[config.mk]
export PLATFORM = asap7
export DESIGN_NAME = screen_wr_bridge
export DESIGN_NICKNAME = d
export VERILOG_FILES = /design/src/rtl/screen_wr_bridge.sv
export SDC_FILE = /design/constraint.sdc
export NUM_CORES = 1
export LEC_CHECK = 0
export BUFFER_PORTS_ARGS = -buffer_cell BUFx2_ASAP7_75t_R
export CAP_MARGIN = 20
export CORE_MARGIN = 1
export CORE_UTILIZATION = 52
export CORNER = TC
export CTS_BUF_LIST = BUFx8_ASAP7_75t_R
export CTS_CLUSTER_DIAMETER = 10
export CTS_CLUSTER_SIZE = 12
export DETAILED_ROUTE_END_ITERATION = 6
export GPL_ROUTABILITY_DRIVEN = 1
export PLACE_DENSITY = 0.79
export SLEW_MARGIN = 30
export SYNTH_ARGS = -nofsm -noshare
export SYNTH_HDL_FRONTEND = slang
export SYNTH_SLANG_ARGS = --single-unit
export TNS_END_PERCENT = 100
[constraint.sdc]
# times in ps, capacitances in fF
create_clock -name clk -period 1390 [get_ports clk]
set_clock_uncertainty 10 [all_clocks]
set_input_delay 139 -clock clk [delete_from_list [all_inputs] [get_ports clk]]
set_output_delay 139 -clock clk [all_outputs]
set_load 10 [all_outputs]
[src/rtl/screen_wr_bridge.sv]
// Screen-window store filter and FIFO between the CPU write port
// and the VGA framebuffer write port.
module screen_wr_bridge #(
  parameter int          DEPTH        = 16,
  parameter logic [14:0] SCREEN_BASE  = 15'h4000,
  parameter int          SCREEN_WORDS = 8192
) (
  input  logic                       clk,
  input  logic                       resetN,
  input  logic                       write_m,
  input  logic [14:0]                data_addr,
  input  logic [15:0]                out_m,
  input  logic                       fb_ready,
  output logic                       fb_wren,
  output logic [12:0]                fb_addr,
  output logic [15:0]                fb_data,
  input  logic                       ovf_clr,
  output logic [$clog2(DEPTH):0]     level,
  output logic                       overflow,
  output logic [7:0]                 drop_cnt
);

  localparam int AW = $clog2(DEPTH);
  localparam int LW = AW + 1;
  localparam logic [16:0] BASE17 = 17'(SCREEN_BASE);
  localparam logic [16:0] TOP17  = 17'(SCREEN_BASE) + 17'(SCREEN_WORDS);
  localparam logic [LW-1:0] FULL = LW'(DEPTH);

  logic [28:0]   mem_q [DEPTH];
  logic [AW-1:0] wr_ptr_q, wr_ptr_d;
  logic [AW-1:0] rd_ptr_q, rd_ptr_d;
  logic [LW-1:0] level_q, level_d;
  logic          fb_wren_q, fb_wren_d;
  logic [12:0]   fb_addr_q, fb_addr_d;
  logic [15:0]   fb_data_q, fb_data_d;
  logic          overflow_q, overflow_d;
  logic [7:0]    drop_cnt_q, drop_cnt_d;

  logic [16:0]   addr17;
  logic [12:0]   off;
  logic [AW-1:0] tail_ptr;
  logic [28:0]   head;
  logic [12:0]   tail_addr;
  logic          hit, pop, coalesce, push, drop;
  logic          mem_we;
  logic [AW-1:0] mem_waddr;

  always_comb begin
    addr17    = {2'b00, data_addr};
    hit       = write_m && (addr17 >= BASE17) && (addr17 < TOP17);
    off       = data_addr[12:0] - SCREEN_BASE[12:0];
    tail_ptr  = wr_ptr_q - AW'(1);
    head      = mem_q[rd_ptr_q];
    tail_addr = mem_q[tail_ptr][28:16];
    pop       = fb_ready && (level_q != '0);
    // A tail that is leaving this cycle can no longer absorb the store
    coalesce  = hit && (level_q != '0)
              && !((level_q == LW'(1)) && pop)
              && (tail_addr == off);
    push      = hit && !coalesce && ((level_q != FULL) || pop);
    drop      = hit && !coalesce && (level_q == FULL) && !pop;
    mem_we    = push || coalesce;
    mem_waddr = coalesce ? tail_ptr : wr_ptr_q;
  end

  always_comb begin
    wr_ptr_d   = wr_ptr_q;
    rd_ptr_d   = rd_ptr_q;
    level_d    = level_q;
    fb_wren_d  = 1'b0;
    fb_addr_d  = fb_addr_q;
    fb_data_d  = fb_data_q;
    overflow_d = overflow_q;
    drop_cnt_d = drop_cnt_q;
    if (push) wr_ptr_d = wr_ptr_q + AW'(1);
    if (pop) begin
      rd_ptr_d  = rd_ptr_q + AW'(1);
      fb_wren_d = 1'b1;
      fb_addr_d = head[28:16];
      fb_data_d = head[15:0];
    end
    unique case ({push, pop})
      2'b10:   level_d = level_q + LW'(1);
      2'b01:   level_d = level_q - LW'(1);
      default: level_d = level_q;
    endcase
    if (drop) begin
      overflow_d = 1'b1;
      if (ovf_clr)
        drop_cnt_d = 8'd1;
      else if (drop_cnt_q != 8'hFF)
        drop_cnt_d = drop_cnt_q + 8'd1;
    end else if (ovf_clr) begin
      overflow_d = 1'b0;
      drop_cnt_d = 8'd0;
    end
  end

  always_ff @(posedge clk) begin
    if (!resetN) begin
      wr_ptr_q   <= '0;
      rd_ptr_q   <= '0;
      level_q    <= '0;
      fb_wren_q  <= 1'b0;
      fb_addr_q  <= '0;
      fb_data_q  <= '0;
      overflow_q <= 1'b0;
      drop_cnt_q <= '0;
    end else begin
      wr_ptr_q   <= wr_ptr_d;
      rd_ptr_q   <= rd_ptr_d;
      level_q    <= level_d;
      fb_wren_q  <= fb_wren_d;
      fb_addr_q  <= fb_addr_d;
      fb_data_q  <= fb_data_d;
      overflow_q <= overflow_d;
      drop_cnt_q <= drop_cnt_d;
    end
  end

  always_ff @(posedge clk) begin
    if (resetN && mem_we) mem_q[mem_waddr] <= {off, out_m};
  end

  assign fb_wren  = fb_wren_q;
  assign fb_addr  = fb_addr_q;
  assign fb_data  = fb_data_q;
  assign level    = level_q;
  assign overflow = overflow_q;
  assign drop_cnt = drop_cnt_q;

endmodule

Word level (Yosys, flattened, before mapping)
Memories as Yosys holds them, arrays and structs flattened. A register that Yosys moved wholly into a read port is not among the register bits.
Cells that the tools add are included.
{"block": "totals", "ff_bits": 23, "latch_bits": 0, "mem_bits_rw": 464, "mem_bits_ro": 0, "input_bits": 36, "output_inout_bits": 44, "elab_cells": 56, "mem_count": 1}
{"name": "mem_q", "depth": 16, "word_bits": 29, "rd": 2, "rd_clocked_by_memory_dff": 1, "wr": 1, "line_no": "29", "source": "logic [28:0] mem_q [DEPTH];"}
{"block": "classes", "addsub": 6, "mul": 0, "div": 0, "order_cmp": 2, "n_eq_ne": 7, "shift": 0, "n_mux": 11, "n_bitwise": 0, "n_reduce_logical": 23}
{"operator": "two-way mux 8 bit", "count": 4}
{"operator": ">= comparator 15 bit, second input constant", "count": 1}
{"operator": "< comparator 15 bit, second input constant", "count": 1}
{"operator": "== test 13 bit", "count": 1}
{"operator": "logical AND 1 bit", "count": 12}
{"operator": "case mux 5 bit (2 select lines)", "count": 1}
{"operator": "adder 4 x 1 -> 4 bit, second input constant", "count": 2}
{"operator": "adder 8 x 1 -> 8 bit, second input constant", "count": 1}
{"operator": "inequality test 8 bit, second input constant", "count": 1}
{"operator": "nonzero test 2 bit", "count": 3}
{"operator": "adder 5 x 1 -> 5 bit, second input constant", "count": 1}
{"operator": "== test 5 x 1 -> 1 bit, second input constant", "count": 1}
{"operator": "== test 5 bit, second input constant", "count": 1}
{"operator": "two-way mux 1 bit", "count": 5}
{"operator": "inequality test 5 bit, second input constant", "count": 1}
{"operator": "nonzero test 5 bit", "count": 1}
{"operator": "subtractor 5 x 1 -> 5 bit, second input constant", "count": 1}
{"operator": "zero test 1 bit", "count": 4}
{"operator": "two-way mux 4 bit", "count": 1}
{"operator": "subtractor 4 x 1 -> 4 bit, second input constant", "count": 1}
{"operator": "== test 2 x 1 -> 1 bit, second input constant", "count": 1}
{"operator": "== test 2 bit, second input constant", "count": 1}
{"operator": "logical OR 1 bit", "count": 2}
{"operator": "AND reduction 2 bit", "count": 1}

Logic depth before layout (Yosys ltp)
Gate-level depths: netlist of the first run.
{"block": "logic_depth", "ltp_word": 13, "depth_mapped": 16, "ltp_nobuf": 10}

Worst setup path before layout of the first run
OpenSTA, ideal clock, no wires.
{"block": "synth_timing", "path_type": "flip-flop to flip-flop", "start": "register wr_ptr_q[0]", "end": "memory mem_q[6][10]", "setup_time_ps": 17.4, "t_arrival_ps": 501.0, "t_required_ps": 1362.6, "path_slack_ps": 861.6, "stages_incl_launch_ff": 15, "path_buffers": 6, "period_less_slack_ps": 528.4, "cell_sequence": "DFFHQNx1 BUFx3 BUFx2 BUFx2 AOI221x1 AO32x1 AND2x2 OR5x1 OR5x1 OA21x2 BUFx6f NOR2x1 BUFx3 BUFx3 OA21x2"}
{"block": "synth_between", "elab_chain_cells": 11, "word_cells_on_any_way": 12, "cone_classes": "add/sub: 1; eq/ne: 1; mux: 3; reduce/logical: 6; memory: 1"}
{"item": "from (decl)", "line_no": "30", "source": "logic [AW-1:0] wr_ptr_q, wr_ptr_d;"}
{"item": "from (signal assigned)", "line_no": "110", "source": "wr_ptr_q <= wr_ptr_d;"}
{"item": "subtractor 4 x 1 -> 4 bit", "line_no": "52", "source": "tail_ptr = wr_ptr_q - AW'(1);"}
{"item": "memory read (16 x 29 bit)"}
{"item": "== test 13 bit", "line_no": "59", "source": "&& (tail_addr == off);"}
{"item": "logical AND 1 bit", "line_no": "59"}
{"item": "zero test 1 bit", "line_no": "60", "source": "push = hit && !coalesce && ((level_q != FULL) || pop);"}
{"item": "logical AND 1 bit (2 in a row)", "line_no": "60"}
{"item": "logical OR 1 bit", "line_no": "62", "source": "mem_we = push || coalesce;"}
{"item": "logical AND 1 bit", "line_no": "122", "source": "if (resetN && mem_we) mem_q[mem_waddr] <= {off, out_m};"}
{"item": "two-way mux 1 bit", "line_no": "122"}
{"item": "two-way mux 1 bit (implied by the code)", "line_no": "122"}
{"item": "to (decl)", "line_no": "29"}
Parallel ways exist; a longest one is shown, timed or not.

Worst setup path after layout of the first run
{"block": "layout_timing", "start": "register wr_ptr_q[1]", "end": "memory mem_q[9][21]"}
Same word-level chain as after synthesis.

==> results of run 1 <==
==> worst max-delay path: cells and delay by family (launching register included) <==
| family | cells | cell delay, ps |
|---|---|---|
| compound gates | 4 | 190 |
| xor+xnor | 1 | 32 |
| buf+inv | 3 | 216 |
| flops | 1 | 122 |
| simple gates | 5 | 337 |
==> cell usage after synthesis, types with 7 or more instances <==
cell      instances
AO221x1          14
AO32x1           13
AOI21x1          22
OA222x2           7
AND4x1           16
OR2x2            12
XNOR2x2          12
OA211x2         279
AOI211x1          7
AND2x2           52
OAI22x1           9
OAI21x1          44
OA21x2          435
AO21x1          150
BUFx6f           10
OR3x1           435
BUFx2           294
OA22x2            8
BUFx3            37
INVx1           478
DFFHQNx1        516
NAND2x1         264
AO22x1           10
AO211x2          61
NOR2x1           31
OR4x1            19
AND3x1          147
AOI221x1          8
==> report_power, final <==
part / leakage (nW) / total (W) / switching [W] / internal (W)
clock network: 12.0 / 0.000267 / 0.000148 / 0.000119
logic: 297 / 0.000453 / 0.000245 / 0.000207
registers: 114 / 0.000519 / 0.0000224 / 0.000496
==> flip-flops by register name, indices dropped and copies added, names as in the netlist <==
name	cells
overflow	1
fb_data	16
wr_ptr_q	4
drop_cnt	8
level	5
rd_ptr_q	4
mem_q	464
fb_addr	13
fb_wren	1
==> stage by stage <==
step | cells | util [%]
6_report | 3554 | 53.1
5_1_grt | 3554 | 53.1
4_1_cts | 3550 | 53.0
3_5_place_dp | 3492 | 51.9
3_3_place_gp | 3473 | 51.4
2_1_floorplan | 3431 | -
==> cell type report <==
| class | instances | area [um^2] |
|---|---|---|
| clock buffers | 48 | 8.40 |
| well taps | 261 | 7.61 |
| multi-input cells | 2093 | 217 |
| inverters | 478 | 21.0 |
| flip-flops and latches | 516 | 151 |
| repair buffers | 148 | 15.0 |
| clock inverters | 10 | 0.583 |
| fillers | 3966 | 371 |
==> metal layers <==
layer	vias to the layer above	track usage [%]	share of wire, %
M1	11400	-	-
M2	17600	33.5	32
M3	3213	28.9	47
M4	335	5.34	18
M5	10	3.11	2.9
M6	0	0	0.078
M7	-	0	0
==> worst paths after layout <==
path	start	depth (start not counted)	slack, ps	endpoint
setup / recovery	wr_ptr_q[1]$_SDFFE_PN0P_	13	396	mem_q[9][21]$_DFFE_PP_
hold / removal	mem_q[6][21]$_DFFE_PP_	1	45	mem_q[6][21]$_DFFE_PP_
setup reg to reg	wr_ptr_q[1]$_SDFFE_PN0P_	13	396	mem_q[9][21]$_DFFE_PP_
hold reg to reg	mem_q[6][21]$_DFFE_PP_	1	45	mem_q[6][21]$_DFFE_PP_
==> cell families (layout without fill, tap and decap cells) <==
kind of cell    Yosys count  in the layout  share of synthesized area [%]
simple gates            992            992                           21.2
buf+inv                 822            684                           11.4
compound gates         1082           1082                           30.4
flops                   516            516                           36.2
xor+xnor                 19             19                          0.744
==> metrics.txt, run 1 <==
status completed; wire length on M2 3690 um; Slew Limit Fails 0; Core Area 792 um^2; Sinks on Clock Net 516; Worst EP arrival 1069 ps; Slew @ Worst Pin 301 ps; Final Hold Viols 0; DR WL/cell 3.24 um; Worst Setup Slack, final 396 ps; Period minus WS final 994 ps; slowest CP cell DFFHQNx3; routed wl M3 5410 um; max_cap viols 0; Max VDD drop 0.00126 V; Mapped Nets 3467; Max stage delay on crit path 122 ps; Leakage Power 423 nW; fin nets 3321; Num CTS Buffers 48; RSZ-0062 raised after global routing false; leading cell type in the layout, fill and taps excluded DFFHQNx1; DRT antenna net count 0; clk slew on worst S/H paths 18 ps; Port Buf Inserts 79; Cell variety after synth 41; sequential area share after synthesis 36.2%; Top FF cell, synth DFFHQNx1; die width 30.3 um; die footprint 915 um^2; Fin Setup TNS 0 ps; Syn Std Cell Area 415 um^2; most frequent cells in the layout DFFHQNx1 (509), INVx1 (480), OR3x1 (435), OA21x2 (435), OA211x2 (279); CTS tree done; hold_buf cts 0; I/O pin cnt 80; Hold Path Class flip-flop to flip-flop; Yosys top cell by area DFFHQNx1; crit end category flip-flop; Initial DRC Count 868; placed instance area 411 um^2; clock latency on the worst-skew pair 93 ps; Synth area leaders DFFHQNx1 (36%), OA21x2 (11%), OR3x1 (9.2%); Post-Syn Instances 3431; maximum number of pins on one net before global-route repair 104; fin area 421 um^2; Power, Total 0.00124 W; drt total wl 11500 um; fmax 1010 MHz; FFs w/ async S/R, synth 0%; vias in the first global route 27600; Power Density 2950 nW/um^2; worst rel slew slack 5.81%; Place WS 467 ps; type of origin of the critical path flip-flop; DR pass1 iterations 4; routed vias/inst 9.16; Max FO, Critical Path 50; Inserted Diodes 0; root buffer cell BUFx8; worst path cell trace BUFx3 > NAND2x1 > NAND2x1 > AO222x2 > AO32x1 > XNOR2x2 > AND5x1 > AND5x1 > OA21x2 > BUFx3 > NOR2x1 > BUFx3 > OA21x2; GP Congestion 0.643; M4 Wirelength 2080 um; H-tree levels 2; CTS resizes 0; Chip Height 30.3 um; total grt overflow 0; # Post-CTS Setup Buffers 0; share of cells above drive strength 1 33.3%; first-pass GRT wire length 16500 um; Initial Util 52.5%; Fin Hold WS 45.1 ps; setup violators final 0; Synth Warn # 1; num rows 104; Tot GR Track Use 14.5%; Mapped Avg Cell Area 0.121 um^2; Clock Tree Buf Depth 3; placed wire-length estimate 6860 um; share of the synthesized area in the top cell type 36.2%; #FFs+latches synth 516; kind of critical path flip-flop to flip-flop; critical path required time 1465 ps; Area Growth Syn to Fin 1.29%; final period utilization 71.5%; via count 32600; cell mode on critical path BUFx3; number of remaining DRC errors 0
No activity file was read; power rests on OpenSTA's default activity.
==> inputs of run 2 (changes only) <==
Clock period 1390 ps to 960 ps, I/O delays scaled along.
==> run 2 against run 1 <==
Net effect: global-route usage grew 0.085 points; first-iteration DRC count grew 13%; critical path depth shrank 1; flip-flop and latch count is the same; critical path type unchanged; highest routed layer is now M7.
==> metrics.txt, run 2 (synthesis results as in run 1) <==
Max VDD drop 0.00236 V; Slew Limit Fails 0; CTS tree done; Initial Util 52.5%; routed vias/inst 9.15; DR WL/cell 3.25 um; # Post-CTS Setup Buffers 0; kind of critical path flip-flop to flip-flop; first-pass GRT wire length 16700 um; vias in the first global route 27600; worst setup path startpoint wr_ptr_q[1]$_SDFFE_PN0P_; Chip Height 30.3 um; setup violators final 0; most frequent cells in the layout DFFHQNx1 (509), INVx1 (489), OR3x1 (435), OA21x2 (435), OA211x2 (279); max reg flops 464; Max FO, Critical Path 34; Power Density 4310 nW/um^2; crit end category flip-flop; max_cap viols 0; fin nets 3332; Hold Path Class primary input to flip-flop; die width 30.3 um; Core Area 792 um^2; Hold Startpoint ovf_clr; final period utilization 85.1%; GP Congestion 0.634; Worst EP arrival 892 ps; clk slew on worst S/H paths 19 ps; critical path required time 1035 ps; fmax 1220 MHz; DRT antenna net count 0; Area Growth Syn to Fin 1.38%; via count 32700; Num CTS Buffers 49; root buffer cell BUFx8; drt total wl 11600 um; Sinks on Clock Net 516; leading cell type in the layout, fill and taps excluded DFFHQNx1; Final Hold Viols 0; H-tree levels 2; clock latency on the worst-skew pair 95 ps; Clock Tree Buf Depth 3; maximum number of pins on one net before global-route repair 117; Biggest register mem_q; Period minus WS final 817 ps; Leakage Power 420 nW; Port Buf Inserts 79; Reg-to-Reg Start wr_ptr_q[1]$_SDFFE_PN0P_; I/O pin cnt 80; placed wire-length estimate 6890 um; Multi-input gate area 217 um^2; share of cells above drive strength 1 33.5%; Fin Setup TNS 0 ps; total grt overflow 0; number of remaining DRC errors 0; RSZ-0062 raised after global routing false; Power, Total 0.00181 W; Inserted Diodes 0; Tot GR Track Use 14.6%; num rows 104; die footprint 915 um^2; Slew @ Worst Pin 227 ps; FF/Latch Area 151 um^2; DR pass1 iterations 5; worst rel slew slack 29.1%; Initial DRC Count 983; type of origin of the critical path flip-flop; status completed; filler cell count 3931
==> run 2: metrics by stage <==
| step | std cells | hold WS (ps) | worst slack, ps | area, um^2 | utilization (%) |
|---|---|---|---|---|---|
| after global placement | 3500 | 45.5 | 185 | 409 | 51.7 |
| after CTS | 3575 | 14.4 | 174 | 421 | 53.1 |
| after detailed placement | 3504 | 45.8 | 179 | 410 | 51.9 |
| after floorplan | 3431 | 43.1 | 432 | 415 | - |
| final | 3576 | 19.0 | 143 | 421 | 53.2 |
| after global routing | 3576 | 14.6 | 145 | 421 | 53.2 |
==> run 2: worst max-delay path, cell delays in order, from the launching register on <==
cell and delay [ps]:
DFFHQNx3 72, BUFx3 57, AND2x2 62, XNOR2x2 57, OR4x1 39, AO32x1 37
XNOR2x2 32, AND5x1 41, AND5x1 81, OA21x2 91, NOR2x1 117, BUFx3 60
OA21x2 30
==> run 2: layout make-up <==
class                           instances  area share [%]
Clock buffer                           49            2.04
Tap cell                              261            1.81
Inverter                              478            4.99
Multi-Input combinational cell       2093            51.6
Clock inverter                         21           0.343
Sequential cell                       516            35.8
Timing Repair Buffer                  158            3.41
==> run 2: repair_timing <==
| action | in CTS | in global routing |
|---|---|---|
| hold buffers | 1 | 0 |
| hold endpoints to repair | 1 | 0 |
| gates resized for setup | 0 | 0 |
==> run 2: worst paths after layout <==
kind                                            endpoint  slack [ps]  cells past startpoint
worst min register to register    mem_q[8][21]$_DFFE_PP_          47                      1
worst min-delay path            drop_cnt[7]$_SDFFE_PN0P_          19                      3
worst max-delay path              mem_q[6][16]$_DFFE_PP_         143                     12
worst max register to register    mem_q[6][16]$_DFFE_PP_         143                     12
==> run 2: routing by layer <==
metal  GRT usage, %  wire, um
M5             3.14       372
M3             29.1      5430
M6                0        16
M7                0         3
M2             34.2      3680
M4             4.79      2110
==> run 2: power by group <==
part / total [W] / switching [W] / internal [W]
Clock: 0.000403 / 0.000223 / 0.000180
Combinational: 0.000663 / 0.000360 / 0.000303
Sequential: 0.000747 / 0.0000280 / 0.000718
Total: 0.00181 / 0.000611 / 0.00120
==> inputs of run 3 (changes only) <==
Settings changed: CTS_BUF_LIST BUFx8_ASAP7_75t_R to BUFx4_ASAP7_75t_R BUFx8_ASAP7_75t_R BUFx16f_ASAP7_75t_R.
==> run 3 against run 2 <==
Net effect: cell count about the same; maximum frequency rose by 0.39%; clock power increased by 59%; count of clock-buffer cells in the layout is 17 higher; sequential power increased by 0.7%; cell area increased by 2.1%; largest power group unchanged; register-to-register slack improved by 3 ps; core utilization grew 1.1 points; non-clock buffer count grew 2; flip-flop and latch count is the same; power increased by 13%.
==> metrics.txt, run 3 (synthesis results as in run 1) <==
Place WS 179 ps; crit end category flip-flop; fin area 430 um^2; clk slew on worst S/H paths 13 ps; Worst EP arrival 896 ps; sw frac 31.8%; GP Congestion 0.634; Fin Setup TNS 0 ps; Global Route M2 Usage 34.2%; placed instance area 410 um^2; first-pass GRT wire length 16700 um; global routing's busiest layer M2; I/O pin cnt 80; Max VDD drop 0.00238 V; leading cell type in the layout, fill and taps excluded DFFHQNx1; Leakage Power 437 nW; Hold Path Class primary input to flip-flop; number of remaining DRC errors 0; Sinks on Clock Net 516; max reg flops 464; vias in the first global route 27700; max_cap viols 0; wire length on M2 3720 um; Biggest register mem_q; final period utilization 84.8%; worst rel slew slack 31.5%; fin nets 3334; Clock Tree Buf Depth 3; Worst Setup Slack, final 146 ps; Max FO, Critical Path 34; routed wl M3 5490 um; total grt overflow 0; status completed; M4 Use GR 4.81%; Internal 0.00140 W; placed wire-length estimate 6890 um; Tot GR Track Use 14.7%; Period minus WS final 814 ps; fmax 1230 MHz; share of cells above drive strength 1 34.0%; Initial Util 52.5%; die width 30.3 um; Gate power share 32.3%; Chip Height 30.3 um; Slew Limit Fails 0; Core Area 792 um^2; DR WL/cell 3.26 um; Slew @ Worst Pin 219 ps; clock network fraction of total power 31.1%; M4 Wirelength 2100 um; DR pass1 iterations 4; # Post-CTS Setup Buffers 0; num rows 104; via count 32800; drt total wl 11700 um; RSZ-0062 raised after global routing false; maximum number of pins on one net before global-route repair 117; Final Hold Viols 0; kind of critical path flip-flop to flip-flop; die footprint 915 um^2; routed vias/inst 9.17; Inserted Diodes 0; Reg power frac 36.6%; Initial DRC Count 881; DRT antenna net count 0; type of origin of the critical path flip-flop; GRT M3 Usage 29.4%; Power, Total 0.00205 W; setup violators final 0; Num CTS Buffers 49; Power Density 4780 nW/um^2; CTS resizes 0; critical path required time 1042 ps; clock latency on the worst-skew pair 108 ps; root buffer cell BUFx8; CTS tree done; Port Buf Inserts 79; most frequent cells in the layout DFFHQNx1 (509), INVx1 (473), OR3x1 (435), OA21x2 (435), OA211x2 (279); Area Growth Syn to Fin 3.56%; filler cell count 3849; H-tree levels 2; Sw Pwr 0.000654 W
-- run 3: changes by cell type in the layout (fill, tap and decap cells not counted), moves of 2 or more --
cell / delta
INVx1: -16
BUFx4: +16
BUFx16f: +47
INVx4: -2
BUFx8: -44
-- run 3: per-layer routing --
metal | up-vias | part of all wire [%]
M1 | 11500 | -
M2 | 17600 | 32
M3 | 3355 | 47
M4 | 347 | 18
M5 | 20 | 3.1
M6 | 0 | 0.12
M7 | - | 0
-- run 3: final timing paths --
kind	start	end	slack, ps	depth (start not counted)
setup reg to reg	wr_ptr_q[1]$_SDFFE_PN0P_	mem_q[6][16]$_DFFE_PP_	146	12
hold reg to reg	mem_q[6][27]$_DFFE_PP_	mem_q[6][27]$_DFFE_PP_	47	1
setup / recovery	wr_ptr_q[1]$_SDFFE_PN0P_	mem_q[6][16]$_DFFE_PP_	146	12
hold / removal	ovf_clr	drop_cnt[7]$_SDFFE_PN0P_	9	3
-- run 3: through the flow --
stage | hold WS, ps | utilization [%] | instances
floorplan | 43.1 | - | 3431
global placement | 45.5 | 51.7 | 3500
detailed placement | 45.8 | 51.9 | 3504
CTS | 4.55 | 54.2 | 3575
global route | 5.20 | 54.3 | 3578
finish | 9.31 | 54.3 | 3578
-- run 3: final cells by class --
class                           count  area [um^2]  area share, %
Clock buffer                       66         16.9           3.94
Clock inverter                      4         1.47          0.342
Inverter                          478         21.0           4.88
Multi-Input combinational cell   2093          217           50.6
Sequential cell                   516          151           35.0
Tap cell                          261         7.61           1.77
Timing Repair Buffer              160         15.0           3.49
-- run 3: power groups by stage --
stage / Sequential (W) / Combinational, W / Clock, W
2_1_floorplan: 0.000763 / 0.000576 / 0
5_1_grt: 0.000753 / 0.000684 / 0.000656
3_3_place_gp: 0.000769 / 0.000641 / 0
6_report: 0.000752 / 0.000664 / 0.000639
3_5_place_dp: 0.000769 / 0.000649 / 0
4_1_cts: 0.000752 / 0.000651 / 0.000635
-- run 3: what timing repair did --
item                       in CTS  in global routing
hold buffers                    1                  0
hold endpoints to repair        1                  0
setup endpoints to repair       0                  0
-- run 3: critical path, cell delays in order (launching register included) --
cell and delay [ps]:
DFFHQNx3 70, BUFx3 57, AND2x2 61, XNOR2x2 57, OR4x1 39, AO32x1 37, XNOR2x2 32, AND5x1 41
AND5x1 80, OA21x2 91, NOR2x1 117, BUFx3 60, OA21x2 30
